File: src/rtl/branch_resolve_pc.sv
// branch_resolve_pc: resolves EX-stage branches and jumps against the
// comparator flags, owns the fetch PC, and issues redirects, multi-cycle
// IF/ID flushes and misaligned-target traps. It also keeps counters of
// resolved and taken conditional branches.
module branch_resolve_pc #(
  parameter logic [31:0] RESET_VECTOR = 32'h0000_0000,
  parameter logic [31:0] TRAP_VECTOR  = 32'h0000_0100,
  parameter int          FLUSH_CYCLES = 2,
  parameter int          CNT_W        = 32
) (
  input  logic             i_clk,
  input  logic             i_reset,
  input  logic             i_stall,
  input  logic             i_br_valid,
  input  logic             i_is_jump,
  input  logic [2:0]       i_funct3,
  input  logic             i_br_less,
  input  logic             i_br_equal,
  input  logic [31:0]      i_target,
  input  logic [31:0]      i_ex_pc,
  input  logic             i_trap_ack,
  input  logic             i_cnt_clr,
  output logic             o_br_un,
  output logic             o_taken,
  output logic [31:0]      o_pc,
  output logic             o_flush,
  output logic             o_trap,
  output logic [31:0]      o_trap_pc,
  output logic [CNT_W-1:0] o_br_cnt,
  output logic [CNT_W-1:0] o_taken_cnt
);

  typedef enum logic [1:0] {RUN, FLUSH, TRAP} state_t;

  // Flush counter preload: counts down to 0 while o_flush is high.
  localparam logic [1:0] FLUSH_INIT = 2'(FLUSH_CYCLES - 1);

  state_t           state_q, state_d;
  logic [31:0]      pc_q, pc_d;
  logic             flush_q, flush_d;
  logic             trap_q, trap_d;
  logic [31:0]      trap_pc_q, trap_pc_d;
  logic [1:0]       fcnt_q, fcnt_d;
  logic [CNT_W-1:0] br_cnt_q, br_cnt_d;
  logic [CNT_W-1:0] taken_cnt_q, taken_cnt_d;

  logic cond_taken;
  logic f3_legal;
  logic taken;
  logic misaligned;

  // Unsigned compare for BLTU/BGEU, which are the only funct3 with bit 1 set.
  assign o_br_un = i_funct3[1];

  // Decode funct3 against the comparator flags.
  always_comb begin
    cond_taken = 1'b0;
    f3_legal   = 1'b1;
    case (i_funct3)
      3'b000:         cond_taken = i_br_equal;
      3'b001:         cond_taken = !i_br_equal;
      3'b100, 3'b110: cond_taken = i_br_less;
      3'b101, 3'b111: cond_taken = !i_br_less;
      default: begin
        cond_taken = 1'b0;
        f3_legal   = 1'b0;
      end
    endcase
  end

  // Jumps are unconditional; nothing resolves outside RUN (wrong path / trap).
  assign taken      = (i_br_valid | i_is_jump) & (i_is_jump | cond_taken) & (state_q == RUN);
  assign misaligned = (i_target[1:0] != 2'b00);
  assign o_taken    = taken;

  // Next-state, PC and flush/trap control.
  always_comb begin
    state_d   = state_q;
    pc_d      = pc_q;
    flush_d   = flush_q;
    trap_d    = trap_q;
    trap_pc_d = trap_pc_q;
    fcnt_d    = fcnt_q;
    case (state_q)
      RUN: begin
        if (taken && misaligned) begin
          trap_d    = 1'b1;
          trap_pc_d = i_ex_pc;
          state_d   = TRAP;
        end else if (taken) begin
          pc_d    = i_target;
          flush_d = 1'b1;
          fcnt_d  = FLUSH_INIT;
          state_d = FLUSH;
        end else if (!i_stall) begin
          pc_d = pc_q + 32'd4;
        end
      end
      FLUSH: begin
        if (!i_stall) begin
          pc_d = pc_q + 32'd4;
        end
        if (fcnt_q == 2'd0) begin
          flush_d = 1'b0;
          state_d = RUN;
        end else begin
          fcnt_d = fcnt_q - 2'd1;
        end
      end
      TRAP: begin
        if (i_trap_ack) begin
          pc_d    = TRAP_VECTOR;
          trap_d  = 1'b0;
          flush_d = 1'b1;
          fcnt_d  = FLUSH_INIT;
          state_d = FLUSH;
        end
      end
      default: state_d = RUN;
    endcase
  end

  // Statistics: only branches resolved in RUN count; clear beats increment.
  always_comb begin
    br_cnt_d    = br_cnt_q;
    taken_cnt_d = taken_cnt_q;
    if (i_cnt_clr) begin
      br_cnt_d    = '0;
      taken_cnt_d = '0;
    end else if ((state_q == RUN) && i_br_valid && !i_is_jump && f3_legal) begin
      br_cnt_d = br_cnt_q + CNT_W'(1);
      if (taken) begin
        taken_cnt_d = taken_cnt_q + CNT_W'(1);
      end
    end
  end

  // State registers with asynchronous active-low reset.
  always_ff @(posedge i_clk or negedge i_reset) begin
    if (!i_reset) begin
      state_q     <= RUN;
      pc_q        <= RESET_VECTOR;
      flush_q     <= 1'b0;
      trap_q      <= 1'b0;
      trap_pc_q   <= 32'h0;
      fcnt_q      <= 2'd0;
      br_cnt_q    <= '0;
      taken_cnt_q <= '0;
    end else begin
      state_q     <= state_d;
      pc_q        <= pc_d;
      flush_q     <= flush_d;
      trap_q      <= trap_d;
      trap_pc_q   <= trap_pc_d;
      fcnt_q      <= fcnt_d;
      br_cnt_q    <= br_cnt_d;
      taken_cnt_q <= taken_cnt_d;
    end
  end

  assign o_pc        = pc_q;
  assign o_flush     = flush_q;
  assign o_trap      = trap_q;
  assign o_trap_pc   = trap_pc_q;
  assign o_br_cnt    = br_cnt_q;
  assign o_taken_cnt = taken_cnt_q;

endmodule

File: config.mk
export PLATFORM = asap7
export DESIGN_NAME = branch_resolve_pc
export DESIGN_NICKNAME = d
export VERILOG_FILES = /design/src/rtl/branch_resolve_pc.sv
export SDC_FILE = /design/constraint.sdc
export NUM_CORES = 1
export LEC_CHECK = 0
export BUFFER_PORTS_ARGS = -buffer_cell BUFx2_ASAP7_75t_R
export CAP_MARGIN = 15
export CELL_PAD_IN_SITES_DETAIL_PLACEMENT = 1
export CELL_PAD_IN_SITES_GLOBAL_PLACEMENT = 2
export CORE_UTILIZATION = 30
export CORNER = TC
export DETAILED_ROUTE_END_ITERATION = 10
export PLACE_DENSITY = 0.75
export SLEW_MARGIN = 20
export SYNTH_ARGS = -nofsm -noshare
export SYNTH_HDL_FRONTEND = slang
export SYNTH_SLANG_ARGS = --single-unit
File: constraint.sdc
# times in ps, capacitances in fF
create_clock -name i_clk -period 450 [get_ports i_clk]
set_input_delay 90 -clock i_clk [delete_from_list [all_inputs] [get_ports i_clk]]
set_output_delay 90 -clock i_clk [all_outputs]
set_load 2 [all_outputs]
==> summary.md, run 1 <==
| Metric | Value |
|---|---|
| Clk sinks | 134 |
| Clock Latency Late Sink | 87 ps |
| Post-Route Skew | 6.12 ps |
| F_max | 2570 MHz |
| FP Rows | 71 |
| Die Wd | 21.3 µm |
| Final setup fails | 0 |
| Post-CTS setup buffers | 0 |
| Synth top area share | 0.456 |
| Nets | 1,241 |
| CP max stage cell | DFFASRHQNx1 |
| Pin count of the biggest net entering global routing | 66 |
| Family with the most delay on the worst path | buffers and inverters |
| Slew headroom | 0.472 |
| Bufs and invs on worst path | 3 |
| Total GRT Usage | 0.0797 |
| Share of layout cells above drive strength 1 | 0.341 |
| Fill cells | 2,347 |
| Crit end category | output pin |
| Clock Tree Buf Depth | 2 |
| Critical-path maximum fanout | 15 |
| Multi-input gate area | 50.9 µm² |
| CTS H-tree lvls | 4 |
| Post-Synthesis Cells | 831 |
| Slew Viols, Final | 0 |
| Iteration-0 DRC Markers | 189 |
| Initial Utilization | 0.303 |
| DR pass1 iterations | 4 |
| CTS tree | done |
| RePlAce Congestion | 0.539 |
| Syn_area_per_cell | 0.134 µm² |
| Ys async rst share | 1.00 |
| Final hold violations | 0 |
| Startpoint Class | flip-flop |
| GR Overflow Total | 0 |
| Hold buffers post-CTS | 0 |
| Total number of vias | 8,791 |
| Flops & latches, synth | 134 |
| Syn Std Cell Area | 112 µm² |
| Port Buffer Count | 207 |
| Post-DR wirelength/cell | 2.24 µm |
| Post-DP HPWL | 2.23 mm |
| Fin Setup TNS | 0 ps |
| Hold Path Class | in -> reg |
| Root Driver | BUFx4 |
| DR DRC count | 0 |
| Worst hold slack | 24.0 ps |
| Total Power | 1.35 mW |
| Count of cell types in the netlist | 36 |
| Yosys warns | 1 |
| DIE HEIGHT | 21.3 µm |
| Seq/Total Area, Yosys | 0.456 |
| Tcrit/Tclk final | 0.865 |
| Critical path cell sequence | BUFx3 -> AND2x2 -> OAI21x1 -> INVx2 -> BUFx2 |
| RSZ-0062 raised after global routing | no |
| Post-cts gate resize count | 0 |
| Vias per cell | 6.66 |
| Peak per-stage delay on the critical path | 62 ps |
| Clk slew on worst S/H paths | 16 ps |
| Die area | 453 µm² |
| Pwr Density | 9650 mW/mm² |
| Crit path kind | reg -> out |
| Vias in the first global route | 8,597 |
| Top post-synthesis cells by count | INVx1 (154), DFFASRHQNx1 (134), AO21x1 (63) |
| VDD IR max | 0.00260 V |
| Critical Path AT | 299 ps |
| Area Overhead vs Synth | 25.3% |
| Most numerous cell in the Yosys netlist | INVx1 |
| Top-Level Pins | 208 |
| WL final | 2.95 mm |
| First-pass GRT wire length | 4.59 mm |
| Req. time, crit path | 360 ps |
| Max Cap Violations | 0 |
| CTS Buf Count | 17 |
| Post-synth top flop | DFFASRHQNx1 |
| Slew @ Worst Pin | 169 ps |
| Tmin final | 389 ps |
| Lkg Pwr | 103 nW |
| Leading area contributor after synthesis | DFFASRHQNx1 |
| Leading cell types by total area after synthesis | DFFASRHQNx1 (46%), INVx1 (6.0%), AO21x1 (4.9%), OR3x1 (4.4%), AND2x2 (4.3%) |
| Core Footprint | 369 µm² |
| Register area | 50.8 µm² |
| Inserted Diodes | 0 |
| Run status | complete, no violations |
| Routed Antenna Nets | 0 |
## layout make-up
| type | count | share of cell area |
|---|---|---|
| Multi-Input combinational cell | 501 | 0.364 |
| Sequential cell | 134 | 0.363 |
| Timing Repair Buffer | 222 | 0.118 |
| Inverter | 155 | 0.0487 |
| Tie cell | 134 | 0.0419 |
| Tap cell | 142 | 0.0296 |
| Clock buffer | 17 | 0.0241 |
| Clock inverter | 15 | 0.00928 |
## kinds of logic after synthesis
family	Yosys count	share of synthesized area
simple gates	300	0.249
buf+inv	195	0.0872
compound gates	177	0.173
flops	134	0.456
xor+xnor	24	0.0346
other cells	1	0.000392
## state kept, by name (all words and copies together) (netlist names)
| register | flops |
|---|---|
| state_q | 2 |
| o_trap_pc | 32 |
| o_taken_cnt | 32 |
| o_pc | 32 |
| fcnt_q | 2 |
| o_br_cnt | 32 |
| o_trap | 1 |
| o_flush | 1 |
## placed cells by master, fill, tap and decap left out, types with 23 or more instances in the layout
master / count
DFFASRHQNx1: 134
AND3x1: 37
AND2x2: 55
OR4x1: 37
AO21x1: 63
OA21x2: 26
BUFx2: 206
TIEHIx1: 134
OR2x2: 33
INVx1: 153
NOR2x1: 23
OAI21x1: 35
OR3x1: 56
NAND2x1: 25
## final timing paths
path                                 start              end  slack [ps]  depth (start not counted)
max in group asynchronous          i_reset         o_pc[24]         295                          2
worst max register to register     o_pc[2]         o_pc[30]          77                          6
worst min-delay path            i_trap_ack       state_q[1]          24                          2
worst max-delay path            state_q[0]          o_taken          61                          5
worst min register to register      o_trap           o_trap          58                          1
min in group asynchronous          i_reset  o_taken_cnt[24]          34                          1
## power breakdown
part,internal [mW],switching (mW)
clock network,0.171,0.160
logic,0.263,0.306
registers,0.384,0.0644
total,0.818,0.530
## stage by stage
stage	setup slack [ps]	cell area [µm²]	util	cells
floorplan	82.1	117	-	964
global placement	47.3	135	0.367	1288
detailed placement	43.7	135	0.367	1288
CTS	52.1	140	0.379	1320
global route	41.8	140	0.379	1320
finish	60.7	140	0.379	1320
## worst register-to-register path, stage delays in order (launching register included)
cell and delay, ps:
DFFASRHQNx1 77, OR5x1 68, OR4x2 65, OR5x1 68, XNOR2x1 29, OA211x2 32, AO21x2 26
## layer usage
metal | vias to the layer above | track usage | wire length [µm]
M7 | - | 0 | 0
M6 | 0 | 0 | 0
M5 | 0 | 0.0252 | 115
M4 | 131 | 0.0326 | 255
M3 | 431 | 0.153 | 1370
M2 | 4886 | 0.181 | 1210
M1 | 3343 | - | -
(Power assumes the default switching activity.)
==> run 2: changes to the inputs <==
==> constraint.sdc (replaced) <==
# times in ps, capacitances in fF
create_clock -name i_clk -period 390 [get_ports i_clk]
set_input_delay 78 -clock i_clk [delete_from_list [all_inputs] [get_ports i_clk]]
set_output_delay 78 -clock i_clk [all_outputs]
set_load 2 [all_outputs]
==> run 2 against run 1 <==
Global-route usage increased by 0.12 points. Sequential cell count unchanged. Highest routed layer unchanged. Combinational power increased by 17%.
==> summary.md, run 2 (synthesis gave the netlist of run 1 again) <==
| Metric | Value |
|---|---|
| Slew Viols, Final | 0 (unchanged) |
| Post-DR wirelength/cell | 2.23 µm (was 2.24 µm) |
| Top-Level Pins | 208 (unchanged) |
| Hold buffers post-CTS | 0 (unchanged) |
| Inserted Diodes | 0 (unchanged) |
| Port Buffer Count | 207 (unchanged) |
| Tcrit/Tclk final | 0.946 |
| DR DRC count | 0 (unchanged) |
| Die Wd | 21.3 µm (unchanged) |
| RePlAce Congestion | 0.539 (about the same) |
| Startpoint Class | flip-flop (unchanged) |
| Max Cap Violations | 0 (unchanged) |
| Run status | complete, no violations (unchanged) |
| Pin count of the biggest net entering global routing | 54 (was 66) |
| Most common cell after layout, fill and taps aside | BUFx2 (unchanged) |
| VDD IR max | 0.00339 V (was 0.00260 V) |
| Share of layout cells above drive strength 1 | 0.351 (was 0.341) |
| CTS tree | done (unchanged) |
| Core Util, Final | 0.387 (was 0.379) |
| Lkg Pwr | 109 nW (was 103 nW) |
| Fill cells | 2,321 (was 2,347) |
| Switching power | 0.592 mW (was 0.530 mW) |
| Final hold violations | 0 (unchanged) |
| Core Footprint | 369 µm² (unchanged) |
| Switch share | 0.361 (was 0.393) |
| Most frequent cells in the layout | BUFx2 (208), INVx1 (153), DFFASRHQNx1 (134), TIEHIx1 (134), AO21x1 (63) (was BUFx2 (206), INVx1 (153), DFFASRHQNx1 (134), TIEHIx1 (134), AO21x1 (63)) |
| Post-Route Skew | 5.77 ps (was 6.12 ps) |
| DR pass1 iterations | 3 (was 4) |
| First-pass GRT wire length | 4.66 mm (was 4.59 mm) |
| Total number of vias | 9,050 (was 8,791) |
| DIE HEIGHT | 21.3 µm (unchanged) |
| Crit end category | output pin (unchanged) |
| Nets | 1,258 (was 1,241) |
| Clock Latency Late Sink | 86 ps (was 87 ps) |
| Pwr Density | 11,500 mW/mm² (was 9650 mW/mm²) |
| Total GRT Usage | 0.0809 (was 0.0797) |
| Initial Utilization | 0.303 (unchanged) |
| Req. time, crit path | 312 ps (was 360 ps) |
| GR Overflow Total | 0 (unchanged) |
| Clk sinks | 134 (unchanged) |
| CTS H-tree lvls | 4 (unchanged) |
| Area Overhead vs Synth | 27.9% (was 25.3%) |
| WL final | 2.98 mm (was 2.95 mm) |
| Root Driver | BUFx4 (unchanged) |
| Register area | 50.8 µm² (unchanged) |
| Die area | 453 µm² (unchanged) |
| Crit path kind | reg -> out (unchanged) |
| Critical Path AT | 291 ps (was 299 ps) |
| Internal power | 1.05 mW (was 0.818 mW) |
| Gate power share | 0.407 (was 0.422) |
| Post-CTS setup buffers | 0 (unchanged) |
| Iteration-0 DRC Markers | 131 (was 189) |
| Hold Path Class | in -> async (was in -> reg) |
| CTS Buf Count | 17 (unchanged) |
| Critical-path maximum fanout | 14 (was 15) |
| FP Rows | 71 (unchanged) |
| Vias per cell | 6.77 (was 6.66) |
| F_max | 2710 MHz |
| Post-DP HPWL | 2.26 mm (was 2.23 mm) |
| Routed Antenna Nets | 0 (unchanged) |
| Post-cts gate resize count | 0 (unchanged) |
| Share of total power in the clock network | 0.280 (was 0.246) |
| RSZ-0062 raised after global routing | no (unchanged) |
| Sequential Power Share | 0.312 (was 0.332) |
| Slew headroom | 0.555 (was 0.472) |
| Multi-input gate area | 50.9 µm² (unchanged) |
| Fin Setup TNS | 0 ps (unchanged) |
| Tmin final | 369 ps |
| Final setup fails | 0 (unchanged) |
| Slew @ Worst Pin | 142 ps (was 169 ps) |
| Clock Tree Buf Depth | 2 (unchanged) |
| Clk slew on worst S/H paths | 15 ps (was 16 ps) |
| Vias in the first global route | 8,630 (was 8,597) |
## run 2: cell count changes in the layout (fill, tap and decap cells not counted), sizes merged
cell,previous run,this run
BUF,239,269
INV,170,157
## run 2: area by class of cell
type                    instances  area share
clock buffers                  30      0.0396
clock inverters                 2     0.00133
inverters                     155      0.0478
multi-input cells             501       0.357
flip-flops and latches        134       0.356
well taps                     142      0.0290
tie cells                     134      0.0411
repair buffers                239       0.128
## run 2: path summary, 6_finish.rpt
| path | from | endpoint | slack (ps) | cells after the start |
|---|---|---|---|---|
| min in group i_clk | i_trap_ack | state_q[1] | 13 | 2 |
| setup reg to reg | o_br_cnt[10] | o_br_cnt[20] | 32 | 7 |
| setup / recovery | state_q[0] | o_taken | 21 | 5 |
| hold reg to reg | o_trap | o_trap | 57 | 1 |
| hold / removal | i_reset | o_taken_cnt[25] | 9 | 1 |
| max in group asynchronous | i_reset | o_pc[31] | 267 | 2 |
## run 2: stage by stage
stage	total power [mW]	hold slack (ps)	cell area [µm²]	setup WS (ps)	std cells
after floorplan	0.994	55.1	117	34.1	964
after global routing	1.71	4.83	143	4.91	1337
final	1.64	9.20	143	21.0	1337
after detailed placement	1.19	57.2	137	19.5	1305
after CTS	1.66	7.88	143	15.1	1337
after global placement	1.19	57.1	137	18.9	1305
## run 2: power by group through the flow
stage               Sequential (mW)  Clock (mW)  Combinational [mW]
floorplan                     0.508           0               0.486
global placement              0.519           0               0.673
detailed placement            0.520           0               0.675
CTS                           0.514       0.467               0.677
global route                  0.520       0.482               0.708
finish                        0.513       0.460               0.668
## run 2: layer usage
metal	wire length, µm	global-route usage
M7	0	0
M6	0	0
M5	83	0.0192
M4	280	0.0408
M3	1430	0.159
M2	1180	0.178
## run 2: critical path, stage by stage, from the launching register on
cell and delay, ps:
DFFASRHQNx1 61, BUFx3 32, AND2x2 29, OAI21x1 15
INVx2 32, BUFx2 32
==> run 3: changes to the inputs <==
--- a/config.mk
+++ b/config.mk
@@ -12,7 +12,7 @@
 export CORE_UTILIZATION = 30
 export CORNER = TC
 export DETAILED_ROUTE_END_ITERATION = 10
-export PLACE_DENSITY = 0.75
+export PLACE_DENSITY = 0.78
 export SLEW_MARGIN = 20
 export SYNTH_ARGS = -nofsm -noshare
 export SYNTH_HDL_FRONTEND = slang
==> constraint.sdc (replaced) <==
# times in ps, capacitances in fF
create_clock -name i_clk -period 330 [get_ports i_clk]
set_input_delay 66 -clock i_clk [delete_from_list [all_inputs] [get_ports i_clk]]
set_output_delay 66 -clock i_clk [all_outputs]
set_load 2 [all_outputs]
==> run 3 against run 2 <==
Non-clock buffer count increased by 85. Final cell count grew 6.4%. Combinational power is 38% higher. Critical path depth is 2 higher. Global-route usage grew 0.16 points. Count of clock-buffer cells in the layout shrank 6. Clock skew grew 0.34 ps. Core utilization up 2.0 points. Worst setup slack worse by 16 ps. Power is 22% higher. Sequential power rose by 14%. Critical path type is now reg -> reg. Critical endpoint is now o_pc[25].
==> summary.md, run 3 (synthesis gave the netlist of run 1 again) <==
| Metric | Value |
|---|---|
| Run status | complete, no violations (unchanged) |
| Routed Antenna Nets | 0 (unchanged) |
| DIE HEIGHT | 21.3 µm (unchanged) |
| Placed cells | 1,374 (was 1,305) |
| Crit path to | o_pc[25] (was o_taken) |
| R2R Path End | o_pc[25] (was o_br_cnt[20]) |
| Port Buffer Count | 207 (unchanged) |
| RSZ-0062 raised after global routing | yes (was no) |
| Post-DP HPWL | 2.34 mm (was 2.26 mm) |
| Total GRT Usage | 0.0825 (was 0.0809) |
| Post-Route Skew | 6.11 ps (was 5.77 ps) |
| Max Cap Violations | 0 (unchanged) |
| Vias per cell | 6.51 (was 6.77) |
| VDD IR max | 0.00385 V (was 0.00339 V) |
| Switching power | 0.740 mW (was 0.592 mW) |
| Fin Setup TNS | 0 ps (unchanged) |
| Clock Latency Late Sink | 88 ps (was 86 ps) |
| Iteration-0 DRC Markers | 109 (was 131) |
| Total number of vias | 9,252 (was 9,050) |
| Worst reg2reg path startpoint | o_pc[4] (was o_br_cnt[10]) |
| FP Rows | 71 (unchanged) |
| Req. time, crit path | 407 ps (was 312 ps) |
| Area Overhead vs Synth | 34.6% (was 27.9%) |
| Final hold violations | 0 (unchanged) |
| Most common cell after layout, fill and taps aside | BUFx2 (unchanged) |
| Clock Tree Buf Depth | 2 (unchanged) |
| Clk sinks | 134 (unchanged) |
| Total Power | 2.01 mW (was 1.64 mW) |
| Hold Path Class | in -> reg (was in -> async) |
| Lkg Pwr | 123 nW (was 109 nW) |
| F_max | 3080 MHz |
| Top-Level Pins | 208 (unchanged) |
| Layout Cells excl Fill | 1,422 (was 1,337) |
| CTS H-tree lvls | 4 (unchanged) |
| Crit path kind | reg -> reg (was reg -> out) |
| Final setup fails | 0 (unchanged) |
| Slew @ Worst Pin | 133 ps (was 142 ps) |
| DR DRC count | 0 (unchanged) |
| Slew headroom | 0.583 (was 0.555) |
| First-pass GRT wire length | 4.78 mm (was 4.66 mm) |
| Root Driver | BUFx4 (unchanged) |
| FF-to-FF setup slack | 5 ps (was 32 ps) |
| Nets | 1,343 (was 1,258) |
| Crit end category | flip-flop (was output pin) |
| Slew Viols, Final | 0 (unchanged) |
| Tcrit/Tclk final | 0.985 |
| Switch share | 0.368 (was 0.361) |
| Design area | 150 µm² (was 143 µm²) |
| Critical Path AT | 402 ps (was 291 ps) |
| Startpoint Class | flip-flop (unchanged) |
| Post-DR wirelength/cell | 2.14 µm (was 2.23 µm) |
| Area after DPL | 143 µm² (was 137 µm²) |
| Gate power share | 0.458 (was 0.407) |
| Inserted Diodes | 0 (unchanged) |
| Setup crit start | o_pc[4] (was state_q[0]) |
| Sequential Power Share | 0.290 (was 0.312) |
| Clk slew on worst S/H paths | 15 ps (about the same) |
| Vias in the first global route | 9,269 (was 8,630) |
| Most frequent cells in the layout | BUFx2 (210), INVx1 (153), DFFASRHQNx1 (134), TIEHIx1 (134), BUFx3 (103) (was BUFx2 (208), INVx1 (153), DFFASRHQNx1 (134), TIEHIx1 (134), AO21x1 (63)) |
| RePlAce Congestion | 0.540 (was 0.539) |
| GR Overflow Total | 0 (unchanged) |
| CTS Buf Count | 17 (unchanged) |
| Die Wd | 21.3 µm (unchanged) |
| Core Footprint | 369 µm² (unchanged) |
| Tmin final | 325 ps |
| Critical-path maximum fanout | 3 (was 14) |
| Share of total power in the clock network | 0.252 (was 0.280) |
| CTS tree | done (unchanged) |
| Die area | 453 µm² (unchanged) |
| Worst Reg-to-Reg Cells | 7 (unchanged) |
| Initial Utilization | 0.303 (unchanged) |
| Pin count of the biggest net entering global routing | 54 (unchanged) |
| Pwr Density | 13,400 mW/mm² (was 11,500 mW/mm²) |
| Share of layout cells above drive strength 1 | 0.396 (was 0.351) |
| WL final | 3.04 mm (was 2.98 mm) |
| DR pass1 iterations | 4 (was 3) |
| Internal power | 1.27 mW (was 1.05 mW) |
[run 3: cell count changes in the layout (fill, tap and decap cells not counted), moves of 2 or more]
cell / previous run / this run
BUFx3: 28 / 103
NAND2x2: 0 / 2
INVx3: 0 / 2
INVx4: 1 / 3
INVx5: 1 / 3
NAND2x1: 25 / 23
BUFx10: 24 / 20
BUFx8: 4 / 2
BUFx2: 208 / 210
BUFx6f: 3 / 11
[run 3: critical path: stages (launching register included)]
cell	delay [ps]
DFFASRHQNx1	63
OR5x1	57
OR4x2	48
BUFx3	21
OR4x1	49
OR2x2	28
AO21x1	20
AO32x1	29
[run 3: power by group through the flow]
stage,logic [mW],clock network [mW],registers (mW)
after floorplan,0.582,0,0.600
after global placement,0.895,0,0.591
after detailed placement,0.899,0,0.593
after CTS,0.923,0.513,0.585
after global routing,0.972,0.530,0.590
final,0.921,0.505,0.583
[run 3: layout make-up]
| cell class | instances | area [µm²] |
|---|---|---|
| fillers | 2416 | 218 |
| multi-input cells | 501 | 51.2 |
| repair buffers | 324 | 26.0 |
| tie cells | 134 | 5.86 |
| well taps | 142 | 4.14 |
| clock inverters | 8 | 0.714 |
| clock buffers | 24 | 4.61 |
| flip-flops and latches | 134 | 50.8 |
| inverters | 155 | 6.81 |
[run 3: worst min path at each step]
stage               slack (ps)  depth (start not counted)        end         start
finish                      10                          3   o_pc[19]  i_target[19]
global route                 4                          3   o_pc[19]  i_target[19]
CTS                        0.8                          3   o_pc[17]  i_target[17]
detailed placement          58                          1    o_flush       o_flush
global placement            57                          1     o_trap        o_trap
floorplan                   45                          0  fcnt_q[0]       i_reset
[run 3: what timing repair did]
item	4_1_cts	5_1_grt
gates resized for setup	4	1
setup endpoints to repair	5	16
pin swaps	3	12
setup buffers	6	7
endpoints found under the hold margin	35	1
cloned	0	0
hold buffers	3	1
[run 3: per-stage QoR]
| step | hold WS, ps | setup slack, ps | util |
|---|---|---|---|
| global route | 3.51 | -5.56 | 0.407 |
| floorplan | 44.8 | -15.3 | - |
| global placement | 57.0 | -19.9 | 0.389 |
| finish | 9.69 | 5.05 | 0.407 |
| detailed placement | 58.0 | -20.6 | 0.389 |
| CTS | 0.824 | -9.69 | 0.406 |
[run 3: routing by layer]
metal	track usage	routed length, µm	part of all wire
M5	0.0247	98	0.032
M6	0	0	0
M7	0	0	0
M4	0.0331	247	0.081
M2	0.177	1200	0.40
M3	0.168	1490	0.49
